$ cat src/rtl/reg_bank_if.sv
// reg_bank_if: op/operand bus between the decoder, the register bank and its read ports.
`timescale 1ns/1ps
interface reg_bank_if #(
    parameter int WIDTH       = 8,
    parameter int NREGS       = 4,
    parameter int STACK_DEPTH = 4
);
    localparam int AW = $clog2(NREGS);
    localparam int SW = $clog2(STACK_DEPTH + 1);
    logic             ena;
    logic [2:0]       opcode;
    logic [AW-1:0]    rd_sel;
    logic [AW-1:0]    rs_sel;
    logic [WIDTH-1:0] data_in;
    logic [AW-1:0]    ra_sel;
    logic [AW-1:0]    rb_sel;
    logic [WIDTH-1:0] ra_out;
    logic [WIDTH-1:0] rb_out;
    logic [SW-1:0]    sp;
    logic             full;
    logic             empty;
    logic             zero;
    logic             err;
    modport master (
        output ena, opcode, rd_sel, rs_sel, data_in, ra_sel, rb_sel,
        input  ra_out, rb_out, sp, full, empty, zero, err
    );
    modport slave (
        input  ena, opcode, rd_sel, rs_sel, data_in, ra_sel, rb_sel,
        output ra_out, rb_out, sp, full, empty, zero, err
    );
endinterface

$ cat src/rtl/reg_bank.sv
// reg_bank: NREGS x WIDTH register file with one register-transfer op per enabled edge
// and a LIFO spill stack; illegal ops pulse err and leave all state untouched.
`timescale 1ns/1ps
module reg_bank #(
    parameter int WIDTH       = 8,
    parameter int NREGS       = 4,
    parameter int STACK_DEPTH = 4
) (
    input logic      clock,
    input logic      reset_n,
    reg_bank_if.slave bus
);
    localparam int AW = $clog2(NREGS);
    localparam int SW = $clog2(STACK_DEPTH + 1);
    localparam int PW = STACK_DEPTH > 1 ? $clog2(STACK_DEPTH) : 1;
    localparam logic [AW:0]   NR      = (AW + 1)'(NREGS);
    localparam logic [SW-1:0] FULL_SP = SW'(STACK_DEPTH);

    typedef enum logic [2:0] {
        OP_LOAD, OP_MOV, OP_SWAP, OP_INC, OP_DEC, OP_PUSH, OP_POP, OP_CLR
    } op_e;

    logic [WIDTH-1:0] regs_q [NREGS];
    logic [WIDTH-1:0] regs_d [NREGS];
    logic [WIDTH-1:0] stk_q  [STACK_DEPTH];
    logic [WIDTH-1:0] stk_d  [STACK_DEPTH];
    logic [SW-1:0]    sp_q, sp_d;
    logic             zero_q, zero_d, err_q, err_d;
    op_e              op;
    logic             rd_bad, rs_bad, fault, go;
    logic [WIDTH-1:0] rd_val, rs_val, top_val, wr_val;

    assign op = op_e'(bus.opcode);

    assign bus.ra_out = ({1'b0, bus.ra_sel} < NR) ? regs_q[bus.ra_sel] : '0;
    assign bus.rb_out = ({1'b0, bus.rb_sel} < NR) ? regs_q[bus.rb_sel] : '0;
    assign bus.sp     = sp_q;
    assign bus.full   = sp_q == FULL_SP;
    assign bus.empty  = sp_q == '0;
    assign bus.zero   = zero_q;
    assign bus.err    = err_q;

    // Only the selects an opcode actually uses can fault it.
    assign rd_bad = op != OP_PUSH && {1'b0, bus.rd_sel} >= NR;
    assign rs_bad = op inside {OP_MOV, OP_SWAP, OP_PUSH} && {1'b0, bus.rs_sel} >= NR;
    assign fault  = rd_bad || rs_bad || (op == OP_PUSH && bus.full) || (op == OP_POP && bus.empty);
    assign go     = bus.ena && !fault;

    assign rd_val  = regs_q[bus.rd_sel];
    assign rs_val  = regs_q[bus.rs_sel];
    assign top_val = stk_q[PW'(sp_q - 1'b1)];

    always_comb begin
        case (op)
            OP_LOAD:         wr_val = bus.data_in;
            OP_MOV, OP_SWAP: wr_val = rs_val;
            OP_INC:          wr_val = rd_val + 1'b1;
            OP_DEC:          wr_val = rd_val - 1'b1;
            OP_POP:          wr_val = top_val;
            default:         wr_val = '0;
        endcase
    end

    always_comb begin
        regs_d = regs_q;
        stk_d  = stk_q;
        sp_d   = sp_q;
        zero_d = zero_q;
        err_d  = bus.ena && fault;
        if (go) begin
            if (op == OP_PUSH) begin
                stk_d[PW'(sp_q)] = rs_val;
                sp_d             = sp_q + 1'b1;
            end else begin
                // rd is written last so SWAP with rd==rs keeps the value.
                if (op == OP_SWAP) regs_d[bus.rs_sel] = rd_val;
                regs_d[bus.rd_sel] = wr_val;
                zero_d             = wr_val == '0;
                if (op == OP_POP) sp_d = sp_q - 1'b1;
            end
        end
    end

    always_ff @(posedge clock or negedge reset_n) begin
        if (!reset_n) begin
            regs_q <= '{default: '0};
            stk_q  <= '{default: '0};
            sp_q   <= '0;
            zero_q <= 1'b0;
            err_q  <= 1'b0;
        end else begin
            regs_q <= regs_d;
            stk_q  <= stk_d;
            sp_q   <= sp_d;
            zero_q <= zero_d;
            err_q  <= err_d;
        end
    end
endmodule
$ cat src/flat_wrapper.sv
// flat-port wrapper written by rule: the top's interface ports become plain ports
module reg_bank_flat 
#(
    parameter int WIDTH       = 8,
    parameter int NREGS       = 4,
    parameter int STACK_DEPTH = 4
)
  (clock, reset_n, bus_ena, bus_opcode, bus_rd_sel, bus_rs_sel, bus_data_in, bus_ra_sel, bus_rb_sel, bus_ra_out, bus_rb_out, bus_sp, bus_full, bus_empty, bus_zero, bus_err);
  reg_bank_if #(.WIDTH(WIDTH), .NREGS(NREGS), .STACK_DEPTH(STACK_DEPTH)) bus_i ();
  input logic clock;
  input logic reset_n;
  input wire logic [$bits(bus_i.ena)-1:0] bus_ena;
  input wire logic [$bits(bus_i.opcode)-1:0] bus_opcode;
  input wire logic [$bits(bus_i.rd_sel)-1:0] bus_rd_sel;
  input wire logic [$bits(bus_i.rs_sel)-1:0] bus_rs_sel;
  input wire logic [$bits(bus_i.data_in)-1:0] bus_data_in;
  input wire logic [$bits(bus_i.ra_sel)-1:0] bus_ra_sel;
  input wire logic [$bits(bus_i.rb_sel)-1:0] bus_rb_sel;
  output wire logic [$bits(bus_i.ra_out)-1:0] bus_ra_out;
  output wire logic [$bits(bus_i.rb_out)-1:0] bus_rb_out;
  output wire logic [$bits(bus_i.sp)-1:0] bus_sp;
  output wire logic [$bits(bus_i.full)-1:0] bus_full;
  output wire logic [$bits(bus_i.empty)-1:0] bus_empty;
  output wire logic [$bits(bus_i.zero)-1:0] bus_zero;
  output wire logic [$bits(bus_i.err)-1:0] bus_err;
  assign bus_i.ena = bus_ena;
  assign bus_i.opcode = bus_opcode;
  assign bus_i.rd_sel = bus_rd_sel;
  assign bus_i.rs_sel = bus_rs_sel;
  assign bus_i.data_in = bus_data_in;
  assign bus_i.ra_sel = bus_ra_sel;
  assign bus_i.rb_sel = bus_rb_sel;
  assign bus_ra_out = bus_i.ra_out;
  assign bus_rb_out = bus_i.rb_out;
  assign bus_sp = bus_i.sp;
  assign bus_full = bus_i.full;
  assign bus_empty = bus_i.empty;
  assign bus_zero = bus_i.zero;
  assign bus_err = bus_i.err;
  reg_bank #(.WIDTH(WIDTH), .NREGS(NREGS), .STACK_DEPTH(STACK_DEPTH)) u_core (.clock(clock), .reset_n(reset_n), .bus(bus_i));
endmodule
$ cat config.mk
export PLATFORM = ihp-sg13g2
export DESIGN_NAME = reg_bank_flat
export DESIGN_NICKNAME = d
export VERILOG_FILES = /design/src/rtl/reg_bank_if.sv /design/src/rtl/reg_bank.sv /design/src/flat_wrapper.sv
export SDC_FILE = /design/constraint.sdc
export NUM_CORES = 1
export LEC_CHECK = 0
export BUFFER_PORTS_ARGS = -buffer_cell sg13g2_buf_1
export CAP_MARGIN = 20
export CORE_ASPECT_RATIO = 1.2
export CORE_MARGIN = 24
export CORE_UTILIZATION = 55
export DETAILED_ROUTE_END_ITERATION = 16
export PLACE_DENSITY = 0.88
export SLEW_MARGIN = 20
export SYNTH_ARGS = -nofsm -noshare
export SYNTH_HDL_FRONTEND = slang
export SYNTH_SLANG_ARGS = --single-unit
$ cat constraint.sdc
create_clock -name clock -period 1.5 [get_ports clock]
set_clock_uncertainty 0.1 [all_clocks]
set_input_delay 0 -clock clock [delete_from_list [all_inputs] [get_ports clock]]
set_output_delay 0 -clock clock [all_outputs]
set_load 0.05 [all_outputs]
Word-level counts from Yosys, hierarchy flattened. Cells that the tools add are included.

Flip-flop bits (word level): 69.

$add $sub $neg: 4. Bitwise logic cells: 7. $lt $le $gt $ge: 9. Reduce and logical (&&, ||, !) cells: 17. Equal/unequal tests: 7. Multiplexer cells: 30.

Operators with widths (number): 8-bit two-way mux (13); 32-bit bitwise mux (3); 32-bit two-way mux (3); 8-bit binary-select mux with 2-bit select (5); 8-bit demux with 2-bit select (3); 8-bit one-hot mux with 5 select lines (1); 3-bit greater-or-equal comparator, second input constant (6); 2-bit inverter with 3-bit output (6); 3-bit == test, second input constant (4); 3-bit by 1-bit less-than comparator with 1-bit output, second input constant (3); 8-bit by 1-bit adder with 8-bit output, second input constant (1); 8-bit logical NOT (1); 8-bit by 1-bit subtractor with 8-bit output, second input constant (1); 1-bit logical AND (7); 3-bit by 2-bit == test with 1-bit output, second input constant (2); 3-bit logical NOT (2); 3-bit two-way mux (2); 2-bit AND reduction (3); 3-bit by 1-bit adder with 3-bit output, second input constant (1); 3-bit by 1-bit == test with 1-bit output, second input constant (1); 3-bit by 1-bit subtractor with 3-bit output, second input constant (1); 2-bit nonzero test (1); 2-bit OR reduction (1); 1-bit logical NOT (1); other kinds (2) (2).

Longest topological paths before layout. Gate-level depths: netlist of the first run.

Depth after elaboration: 10. Mapped depth: 11.

Worst setup path before layout of the first run. Ideal clock, no wire load.

Path kind: register to register. Start point: reg u_core.sp_q[1], in the netlist u_core.bus.sp[1]. End point: reg u_core.regs_q[0] (netlist bit). Data required time: 1.274 ns. Setup time: 0.126 ns. Arrival: 1.873 ns. Cell stages (with the launch flop): 8. Setup slack: -0.599 ns. Cell sequence: dfrbpq_1 > buf_1 > nor3_1 > a21oi_1 > o21ai_1 > buf_1 > buf_1 > o21ai_1.

Elaborated cells on any way between the ends: 15. Those cells by class: 1 x add/sub; 1 x eq/ne; 5 x mux; 1 x bitwise; 7 x reduce/logical.

RTL lines: start, declared (line reg_bank.sv:27) `logic [SW-1:0] sp_q, sp_d;`; start signal, assigned (line reg_bank.sv:94) `sp_q <= sp_d;`; 3-bit logical NOT (line reg_bank.sv:39) `assign bus.empty = sp_q == '0;`; net bus_empty (line flat_wrapper.sv:23) `output wire logic [$bits(bus_i.empty)-1:0] bus_empty;`; 1-bit logical AND (line reg_bank.sv:46) `assign fault = rd_bad || rs_bad || (op == OP_PUSH && bus.full) || (op == OP_POP && bus.empty);`; 1-bit logical OR (line reg_bank.sv:46); 1-bit logical NOT (line reg_bank.sv:47) `assign go = bus.ena && !fault;`; 1-bit logical AND (line reg_bank.sv:47); 2-bit AND reduction (no source line); end signal, assigned (line reg_bank.sv:92) `regs_q <= regs_d;`; end, declared (line reg_bank.sv:23) `logic [WIDTH-1:0] regs_q [NREGS];`.

The timed path passes the listed nets, and every way through them passes these cells. The select of a mux whose other input is x is not followed. A chain may end at the register's enable or synchronous reset.

Worst setup path after layout of the first run.
Start point: reg u_core.regs_q[20] (netlist bit). End point: reg u_core.zero_q, in the netlist u_core.bus.zero.

Word-level cells in the longest chain between the ends: 6. Elaborated cells on any way between the ends: 10. Those cells by class: 2 x add/sub; 7 x mux; 1 x reduce/logical.

Ends and longest elaborated chain: 8-bit binary-select mux with 2-bit select (line reg_bank.sv:49) `assign rd_val = regs_q[bus.rd_sel];`; 8-bit two-way mux (implied by the code) (2 in a row) (line reg_bank.sv:49); 8-bit by 1-bit subtractor with 8-bit output or 8-bit by 1-bit adder with 8-bit output (tied branches) (line reg_bank.sv:58, reg_bank.sv:57); 8-bit one-hot mux with 5 select lines * (line reg_bank.sv:54) `case (op)`; 8-bit logical NOT * (line reg_bank.sv:78) `zero_d = wr_val == '0;`; end signal, assigned (line reg_bank.sv:95) `zero_q <= zero_d;`; end, declared (line reg_bank.sv:28) `logic zero_q, zero_d, err_q, err_d;`.

Mark *: on every way between the ends. The rest lies on a longest branch, timed or not. The select of a mux whose other input is x is not followed.

==> results of run 1 <==
## where the power goes
part	switching [mW]	internal (mW)
Sequential	0.241	3.16
Combinational	1.43	1.29
Clock	0.569	0.856
Total	2.24	5.31
## area by class of cell
type / instances / share of cell area (%)
Inverter: 12 / 0.591
Multi-Input combinational cell: 367 / 45.4
Clock buffer: 21 / 3.81
Sequential cell: 69 / 30.9
Clock inverter: 11 / 0.542
Timing Repair Buffer: 232 / 18.8
## worst max-delay path: cells and delay by family (launching register included)
family	cells	cell delay (ns)
simple gates	4	0.49
compound gates	2	0.31
mux	1	0.27
flops	1	0.19
buf+inv	3	0.31
## worst paths after layout
| check | start | end | slack [ns] | depth (start not counted) |
|---|---|---|---|---|
| min in group asynchronous | reset_n | u_core.regs_q[12] | 0.27 | 3 |
| min reg2reg | u_core.bus.zero | u_core.bus.zero | 0.20 | 2 |
| max | u_core.regs_q[20] | u_core.bus.zero | -0.31 | 10 |
| min | bus_opcode[0] | u_core.bus.err | 0.04 | 4 |
| max in group asynchronous | reset_n | u_core.bus.err | 0.67 | 4 |
| max reg2reg | u_core.regs_q[20] | u_core.bus.zero | -0.31 | 10 |
## logic make-up after synthesis
kind of cell / count (synthesis)
AO/OA/AOI/OAI: 124
buffers and inverters: 72
XOR/XNOR: 4
multiplexers: 79
flip-flops: 69
AND/OR/NAND/NOR: 160
## sequential cells by signal (all words and copies together) (netlist names)
name / count
u_core.bus.zero: 1
u_core.bus.sp: 3
u_core.regs_q: 32
u_core.stk_q: 32
u_core.bus.err: 1
## metal layers
| metal | GRT usage [%] | vias to the layer above |
|---|---|---|
| Metal5 | 0 | - |
| Metal4 | 1.28 | 15 |
| Metal3 | 13.7 | 506 |
| Metal2 | 26.9 | 2515 |
| Metal1 | - | 2376 |
## timing repair
item,4_1_cts,5_1_grt
endpoints found under the setup margin,29,33
hold buffers,3,0
hold endpoints to repair,10,0
resized for setup,14,13
pin swaps,23,16
setup buffers,17,18
## cell usage in the layout (no fill, tap or decap), types with 2 or more instances in the layout
master and count:
and2_1 7, nand3b_1 3, nor2_1 26, xnor2_1 3, dlygate4sd3_1 3, dfrbpq_2 19
o21ai_1 61, nand4_1 6, a21o_1 5, dfrbpq_1 50, nand2_1 48, buf_4 7
or3_1 2, nor4_2 2, or4_1 3, a21oi_2 2, nand2b_1 14, and4_1 3
a22oi_1 37, nor3_1 9, nand2_2 3, nor3_2 2, mux4_1 42, buf_1 189
nor2b_1 16, a221oi_1 4, nor4_1 5, a21oi_1 15, buf_8 31, inv_1 23
buf_2 22, or2_1 4, mux2_1 36, nand3_1 5
## metrics by stage
step | total power, mW | hold WS [ns] | worst slack (ns) | TNS, ns | instance area, um2
2_1_floorplan | 5.10 | -0.00299 | -0.0268 | -0.609 | 9130
3_3_place_gp | 5.70 | 0.184 | -0.191 | -2.69 | 10100
3_5_place_dp | 5.82 | 0.196 | -0.266 | -4.76 | 10100
4_1_cts | 7.36 | 0.0159 | -0.185 | -2.93 | 10900
5_1_grt | 7.83 | 0.0319 | -0.353 | -8.33 | 11100
6_report | 7.55 | 0.0439 | -0.307 | -6.37 | 11100
==> impl_metrics.tcl, run 1 <==
set metrics [dict create \
    fin_crit_ns 1.81 \
    required_ns 1.60 \
    instances_no_fill 712 \
    grt_setup_unrepaired "yes" \
    io_pins 45 \
    regArea_um2 3410 \
    crit_fanout 6 \
    num_rows 36 \
    clock_latency_ns 0.34 \
    synthMuxAreaShare_pct 25.4 \
    grt_pass1_vias 4894 \
    wl_metal4_um 3150 \
    yosysSeqAreaShare_pct 37.8 \
    path_cells "mux4_1 -> buf_1 -> or2_1 -> nor4_2 -> buf_1 -> o21ai_1 -> buf_1 -> and4_1 -> nand4_1 -> o21ai_1" \
    synth_xor_area_share_pct 0.650 \
    die_x_um 164 \
    grt.total_usage_pct 10.1 \
    endpoint_kind "register" \
    status "finished, violations left" \
    yosysTopAreaCell "dfrbpq_1" \
    final_core_util_pct 69.9 \
    critical_path_arrival_ns 1.90 \
    place_congestion 0.537 \
    diodes 0 \
    coreArea_um2 15800 \
    hold_viol 0 \
    violations "max-fanout violations, negative setup slack" \
    maxSlewHeadroom_pct 81.4 \
    ys.warnings.count 1 \
    drt_iter0_drc 691 \
    chipHeight_um 188 \
    initial_core_util_pct 56.5 \
    die-area_um2 30800 \
    max-vdd-ir-drop_uv 13600 \
    wl_per_cell_um 34.0 \
    wl_metal2_um 11700 \
    synth_comb_area_leader "multiplexers" \
    critPathLaunchType "register" \
    antenna_found_initial 0 \
    synth-main-ff-cell "dfrbpq_1" \
    synth_area_um2 8940 \
    slew_violations 0 \
    yosysTopAreaCellShare_pct 37.8 \
    critPathSlowestCell "mux4_1" \
    crit_type "register to register" \
    portBuffers 44 \
    grt_max_degree 17 \
    clock_path_buffers 2 \
    multi_input_area_um2 5010 \
    path_clk_slew_ns 0.03 \
    synth_nets 530 \
    hp-class "input pin to register" \
    cts_tree "done" \
    vias 5412 \
    dp.cells 646 \
    p_leak_nw 384 \
    cts_sinks 69 \
    synth_area_leaders "dfrbpq_1 38%, mux4_1 18%, mux2_1 7.5%, o21ai_1 6.2%, a22oi_1 4.5%" \
    synth-simple-area-share_pct 15.8 \
    worstMarginPinSlew_ns 0.465 \
    clock.fmax_ghz 0.553 \
    drv_fanout 1 \
    highest-signal-layer "Metal5" \
    maxCapViolations 0 \
    dp.final_hpwl_um 17300 \
    drt-vias-per-instance 7.60 \
    wl_um 24200 \
    grt_first_pass_wirelength_um 35500 \
    synth-seq-cells 69 \
    cpMostUsedCell "buf_1" \
    grt_overflow 0 \
    n_tap_cell 0 \
    synth_area_per_cell_um2 17.6 \
    synth_compound_area_share_pct 13.8 \
    max_stage_delay_ns 0.27 \
    fin_ws_ns -0.307 \
    detail_route.first_pass.iterations 5 \
    yosysUniqueCellTypes 31 \
    detail-route-antenna-nets 0 \
    cts.htree.levels 4 \
    setup_viol 33 \
    power.density_nw_per_um2 683 \
    root_buffer "buf_4" \
    fillers 675 \
    wl_metal3_um 9250 \
    nets 721 \
    drive_gt1_share_pct 12.8 \
    synth_common_cells "69 x dfrbpq_1, 61 x o21ai_1, 51 x nand2_1, 49 x buf_1, 42 x mux4_1" \
    yosysMostFrequentCell "dfrbpq_1" \
    fin_crit_sh_pct 120 \
    syn-instance-count 508 \
    synthToLayoutAreaGrowth_pct 23.7 \
    cts_buffers 17 \
    drc_errors 0 \
]
Power figures use the tool's default switching activity.
==> run 2: changes to the inputs <==
--- a/config.mk
+++ b/config.mk
@@ -5,13 +5,15 @@
 export SDC_FILE = /design/constraint.sdc
 export NUM_CORES = 1
 export LEC_CHECK = 0
+export ABC_AREA = 1
 export BUFFER_PORTS_ARGS = -buffer_cell sg13g2_buf_1
 export CAP_MARGIN = 20
 export CORE_ASPECT_RATIO = 1.2
 export CORE_MARGIN = 24
-export CORE_UTILIZATION = 55
+export CORE_UTILIZATION = 54
 export DETAILED_ROUTE_END_ITERATION = 16
 export PLACE_DENSITY = 0.88
+export REMOVE_ABC_BUFFERS = 1
 export SLEW_MARGIN = 20
 export SYNTH_ARGS = -nofsm -noshare
 export SYNTH_HDL_FRONTEND = slang
==> constraint.sdc (replaced) <==
create_clock -name clock -period 1.5 [get_ports clock]
set_clock_uncertainty 0.1 [all_clocks]
set_input_delay 0 -clock clock [delete_from_list [all_inputs] [get_ports clock]]
set_output_delay 0 -clock clock [all_outputs]
set_load 0.01 [all_outputs]
==> impl_metrics.tcl, run 2 <==
set metrics [dict create \
    io_pins 45 \
    place_congestion 0.523 \
    num_rows 34 \
    cts_sinks 69 \
    critPathLaunchType "register" \
    synth-seq-cells 69 \
    synth_compound_area_share_pct 25.1 \
    p_sw_share_pct 28.5 \
    die_x_um 160 \
    layout_common_cells "196 x buf_1, 96 x nand2_1, 74 x a21oi_1, 74 x a22oi_1, 65 x dfrbpq_1" \
    drt-vias-per-instance 6.89 \
    clock.fmax_ghz 0.589 \
    switching_power_mw 1.92 \
    grt_pass1_vias 5276 \
    detail-route-antenna-nets 0 \
    seqPwrFrac_pct 51.9 \
    synth_comb_area_leader "compound AO/OA/AOI/OAI gates" \
    yosysTopAreaCellShare_pct 41.4 \
    die-area_um2 29300 \
    drv_fanout 1 \
    yosysUniqueCellTypes 29 \
    maxSlewHeadroom_pct 89.3 \
    metal4_usage_pct 1.18 \
    antenna_found_initial 0 \
    violations "max-fanout violations, negative setup slack" \
    synth_area_leaders "dfrbpq_1 41%, nand2_1 10%, a21oi_1 10%, a22oi_1 9.8%, nor2_1 4.4%" \
    grt_setup_unrepaired "yes" \
    metal2_usage_pct 28.7 \
    detail_route.first_pass.iterations 5 \
    place_ws_ns -0.247 \
    fin_crit_ns 1.70 \
    grt_use_metal3_pct 13.6 \
    setup_viol 56 \
    hp-class "input pin to register" \
    yosysTopAreaCell "dfrbpq_1" \
    final_common_cell "buf_1" \
    power.density_nw_per_um2 618 \
    p_leak_nw 310 \
    critPathSlowestCell "dfrbpq_2" \
    synth-main-ff-cell "dfrbpq_1" \
    maxCapViolations 0 \
    instances_no_fill 855 \
    fin_crit_sh_pct 113 \
    endpoint_kind "register" \
    chipHeight_um 183 \
    drc_errors 0 \
    synth_area_um2 8170 \
    grt_max_degree 17 \
    yosysMostFrequentCell "nand2_1" \
    fin_tns_setup_ns -4.61 \
    drive_gt1_share_pct 18.5 \
    yosysSeqAreaShare_pct 41.4 \
    path_cells "nand3_1 -> nand2_1 -> nor2b_2 -> buf_1 -> nand3_1 -> a21oi_2 -> nand2_2 -> buf_1 -> a21oi_2 -> nand3b_1 -> and2_1 -> nand2_2 -> nor2_2 -> nand2_2 -> nor2_2 -> nand2b_1 -> nand2_1" \
    p_total_mw 6.73 \
    fillers 583 \
    power.internal_mw 4.81 \
    clock_path_buffers 2 \
    grt_overflow 0 \
    synth_area_per_cell_um2 13.5 \
    cpMostUsedCell "nand2_2" \
    grt_first_pass_wirelength_um 35100 \
    crit_fanout 4 \
    cts_buffers 17 \
    status "finished, violations left" \
    dp.final_hpwl_um 16600 \
    max-vdd-ir-drop_uv 16200 \
    synthToLayoutAreaGrowth_pct 33.4 \
    gr-max-usage-layer "Metal2" \
    dp.cells 785 \
    root_buffer "buf_4" \
    critical_path_arrival_ns 1.83 \
    synthMuxAreaShare_pct 3.55 \
    grt.total_usage_pct 10.4 \
    vias 5889 \
    required_ns 1.63 \
    ys.warnings.count 1 \
    hold_viol 0 \
    portBuffers 44 \
    clock_power_share_pct 20.5 \
    syn-instance-count 603 \
    clock_latency_ns 0.34 \
    nets 868 \
    cts.htree.levels 4 \
    synth_xor_area_share_pct 1.60 \
    wl_um 23800 \
    slew_violations 0 \
    n_tap_cell 0 \
    synth-simple-area-share_pct 21.1 \
    max_stage_delay_ns 0.18 \
    comb_power_share_pct 27.6 \
    wl_per_cell_um 27.8 \
    cts_tree "done" \
    worstMarginPinSlew_ns 0.268 \
    initial_core_util_pct 56.8 \
    crit_type "register to register" \
    diodes 0 \
    rrSetupSlack_ns -0.20 \
    coreArea_um2 14400 \
    drt_iter0_drc 740 \
    path_clk_slew_ns 0.03 \
    synth_common_cells "114 x nand2_1, 91 x a21oi_1, 74 x a22oi_1, 69 x dfrbpq_1, 52 x inv_1" \
    fin_ws_ns -0.199 \
]
## run 2: cell count changes after synthesis, moves of 7 or more
cell / before / now
nand2b_1: 14 / 1
o21ai_1: 61 / 26
a22oi_1: 37 / 74
mux4_1: 42 / 0
nor2b_1: 16 / 8
nand3_1: 5 / 17
nand2_1: 51 / 114
a21oi_1: 17 / 91
nand2_2: 0 / 7
mux2_1: 37 / 16
inv_2: 0 / 7
buf_1: 49 / 21
inv_1: 12 / 52
nor2_1: 27 / 49
## run 2: power groups by stage
stage / Sequential (mW) / Combinational (mW) / Clock (mW)
floorplan: 3.43 / 0.839 / 0
global placement: 3.46 / 1.43 / 0
detailed placement: 3.48 / 1.52 / 0
CTS: 3.46 / 1.61 / 1.38
global route: 3.53 / 2.03 / 1.48
finish: 3.49 / 1.86 / 1.38
## run 2: layer usage
layer / routed length, um / vias up
Metal5: 103 / -
Metal4: 3660 / 10
Metal3: 8940 / 552
Metal2: 11100 / 2676
Metal1: - / 2651
## run 2: cell families (layout without fill, tap and decap cells)
group | count (synthesis) | in the layout
AO/OA/AOI/OAI | 204 | 204
XOR/XNOR | 9 | 9
AND/OR/NAND/NOR | 217 | 217
buffers and inverters | 88 | 340
multiplexers | 16 | 16
flip-flops | 69 | 69
## run 2: metrics by stage
step	utilization [%]	area [um2]	hold slack, ns
after floorplan	-	7920	-0.00987
after global placement	66.8	9590	0.0604
after detailed placement	66.8	9590	0.0687
after CTS	72.5	10400	0.0271
after global routing	75.8	10900	0.0575
final	75.8	10900	0.0532
## run 2: worst max-delay path: cells and delay by family (launching register included)
kind / cells / cell delay (ns)
DFF: 1 / 0.18
and+or+nand+nor: 13 / 0.93
buffers and inverters: 2 / 0.17
AOI/OAI and AO/OA: 2 / 0.21
## run 2: layout make-up
class                      count  area, um2  area share [%]
clock buffer                  17        392            3.60
clock inverter                11       59.9           0.549
inverter                      60        379            3.48
multi-input combinational    446       4420            40.6
sequential                    69       3390            31.1
timing repair buffer         252       2260            20.7
## run 2: path summary, 6_finish.rpt
check                           cells after the start             start                 to
worst max-delay path                               17  u_core.regs_q[9]    u_core.bus.zero
worst min-delay path                                5     bus_rd_sel[0]   u_core.regs_q[8]
worst max register to register                     17  u_core.regs_q[9]    u_core.bus.zero
worst min register to register                      2   u_core.bus.zero    u_core.bus.zero
max in group asynchronous                           4           reset_n   u_core.stk_q[26]
min in group asynchronous                           2           reset_n  u_core.regs_q[29]
## run 2: timing repair
item / CTS / global route
endpoints found under the hold margin: 15 / 0
resized for setup: 29 / 73
setup endpoints to repair: 54 / 64
hold buffers: 8 / 0
pin swaps: 16 / 24
setup buffers: 21 / 23
==> run 3: changes to the inputs <==
--- a/config.mk
+++ b/config.mk
@@ -13,6 +13,7 @@
 export CORE_UTILIZATION = 54
 export DETAILED_ROUTE_END_ITERATION = 16
 export PLACE_DENSITY = 0.88
+export RECOVER_POWER = 25
 export REMOVE_ABC_BUFFERS = 1
 export SLEW_MARGIN = 20
 export SYNTH_ARGS = -nofsm -noshare
==> impl_metrics.tcl, run 3 (synthesis gave the netlist of run 2 again) <==
set metrics [dict create \
    maxSlewHeadroom_pct 89.5 \
    status "finished, violations left" \
    max_stage_delay_ns 0.18 \
    io_pins 45 \
    grt_overflow 0 \
    seqPwrFrac_pct 51.9 \
    cts.htree.levels 4 \
    clock_path_buffers 2 \
    required_ns 1.63 \
    fin_crit_ns 1.70 \
    grt_first_pass_wirelength_um 35100 \
    max-vdd-ir-drop_uv 16200 \
    grt_setup_unrepaired "yes" \
    setup_viol 54 \
    fin_ws_ns -0.202 \
    cts_buffers 17 \
    critPathLaunchType "register" \
    drt_iter0_drc 788 \
    detail-route-antenna-nets 0 \
    fin_tns_setup_ns -4.71 \
    cts_sinks 69 \
    grt_max_degree 17 \
    switching_power_mw 1.92 \
    slew_violations 0 \
    coreArea_um2 14400 \
    placed_area_um2 9590 \
    clock.fmax_ghz 0.588 \
    p_leak_nw 310 \
    n_tap_cell 0 \
    die-area_um2 29300 \
    dp.final_hpwl_um 16600 \
    power.internal_mw 4.81 \
    hp-class "input pin to register" \
    vias 5925 \
    endpoint_kind "register" \
    root_buffer "buf_4" \
    drv_fanout 1 \
    p_total_mw 6.73 \
    layout_common_cells "198 x buf_1, 96 x nand2_1, 74 x a21oi_1, 74 x a22oi_1, 65 x dfrbpq_1" \
    p_sw_share_pct 28.5 \
    cp.buffers_inverters 2 \
    drc_errors 0 \
    fillers 586 \
    antenna_found_initial 0 \
    num_rows 34 \
    cts_tree "done" \
    violations "max-fanout violations, negative setup slack" \
    dp.cells 785 \
    clock_latency_ns 0.34 \
    place_congestion 0.523 \
    critPathSlowestCell "dfrbpq_2" \
    instances_no_fill 855 \
    timing.hold.ws_ns 0.0540 \
    portBuffers 44 \
    design_area_um2 10900 \
    die_x_um 160 \
    drive_gt1_share_pct 18.2 \
    final_core_util_pct 75.7 \
    cpMostUsedCell "nand2_2" \
    path_cells "nand3_1 -> nand2_1 -> nor2b_2 -> buf_1 -> nand3_1 -> a21oi_2 -> nand2_2 -> buf_1 -> a21oi_2 -> nand3b_1 -> and2_1 -> nand2_2 -> nor2_2 -> nand2_2 -> nor2_2 -> nand2b_1 -> nand2_1" \
    diodes 0 \
    final_common_cell "buf_1" \
    grt.total_usage_pct 10.4 \
    nets 868 \
    comb_power_share_pct 27.6 \
    fin_crit_sh_pct 113 \
    power.density_nw_per_um2 618 \
    critical_path_arrival_ns 1.83 \
    crit_family "simple AND/OR/NAND/NOR gates" \
    chipHeight_um 183 \
    drt-vias-per-instance 6.93 \
    crit_type "register to register" \
    place_ws_ns -0.247 \
    synthToLayoutAreaGrowth_pct 33.2 \
    wl_per_cell_um 27.9 \
    path_clk_slew_ns 0.03 \
    clock_power_share_pct 20.5 \
    wl_um 23900 \
    detail_route.first_pass.iterations 5 \
    grt_pass1_vias 5276 \
    hold_viol 0 \
    crit_fanout 4 \
    initial_core_util_pct 56.8 \
    worstMarginPinSlew_ns 0.263 \
    maxCapViolations 0 \
]
run 3: cell type report:
type | count | area [um2] | area share, %
Clock buffer | 17 | 392 | 3.60
Multi-Input combinational cell | 446 | 4420 | 40.6
Timing Repair Buffer | 252 | 2240 | 20.6
Inverter | 60 | 379 | 3.49
Clock inverter | 11 | 59.9 | 0.550
Sequential cell | 69 | 3390 | 31.1
run 3: power groups by stage:
stage               registers [mW]  logic, mW  clock network, mW
finish                        3.49       1.86               1.38
CTS                           3.46       1.61               1.38
floorplan                     3.43      0.839                  0
global placement              3.46       1.43                  0
global route                  3.53       2.03               1.48
detailed placement            3.48       1.52                  0
run 3: final timing paths:
path                                        from                end  slack [ns]  cells after the start
worst max-delay path            u_core.regs_q[9]    u_core.bus.zero       -0.20                     17
worst min-delay path               bus_rd_sel[0]   u_core.regs_q[8]        0.05                      5
worst max register to register  u_core.regs_q[9]    u_core.bus.zero       -0.20                     17
worst min register to register   u_core.bus.zero    u_core.bus.zero        0.20                      2
max in group asynchronous                reset_n   u_core.stk_q[26]        0.50                      4
min in group asynchronous                reset_n  u_core.regs_q[29]        0.21                      2
run 3: layer usage:
metal	track usage (%)	up-vias	share of wire [%]	wire length (um)
Metal1	-	2653	-	-
Metal2	28.7	2676	47	11200
Metal3	13.6	580	38	8960
Metal4	1.18	16	15	3560
Metal5	0	-	0.61	146
run 3: worst min-delay path, stage by stage:
cell	delay, ns
buf_1	0.13
nor2_2	0.10
buf_1	0.08
a22oi_1	0.08
o21ai_1	0.06
run 3: repair_timing:
action                                 in CTS  in global routing
setup buffers                              21                 23
endpoints found under the hold margin      15                  0
setup endpoints to repair                  54                 64
pin swaps                                  16                 24
gates cloned                                0                  0
hold buffers                                8                  0
resized for setup                          29                 73
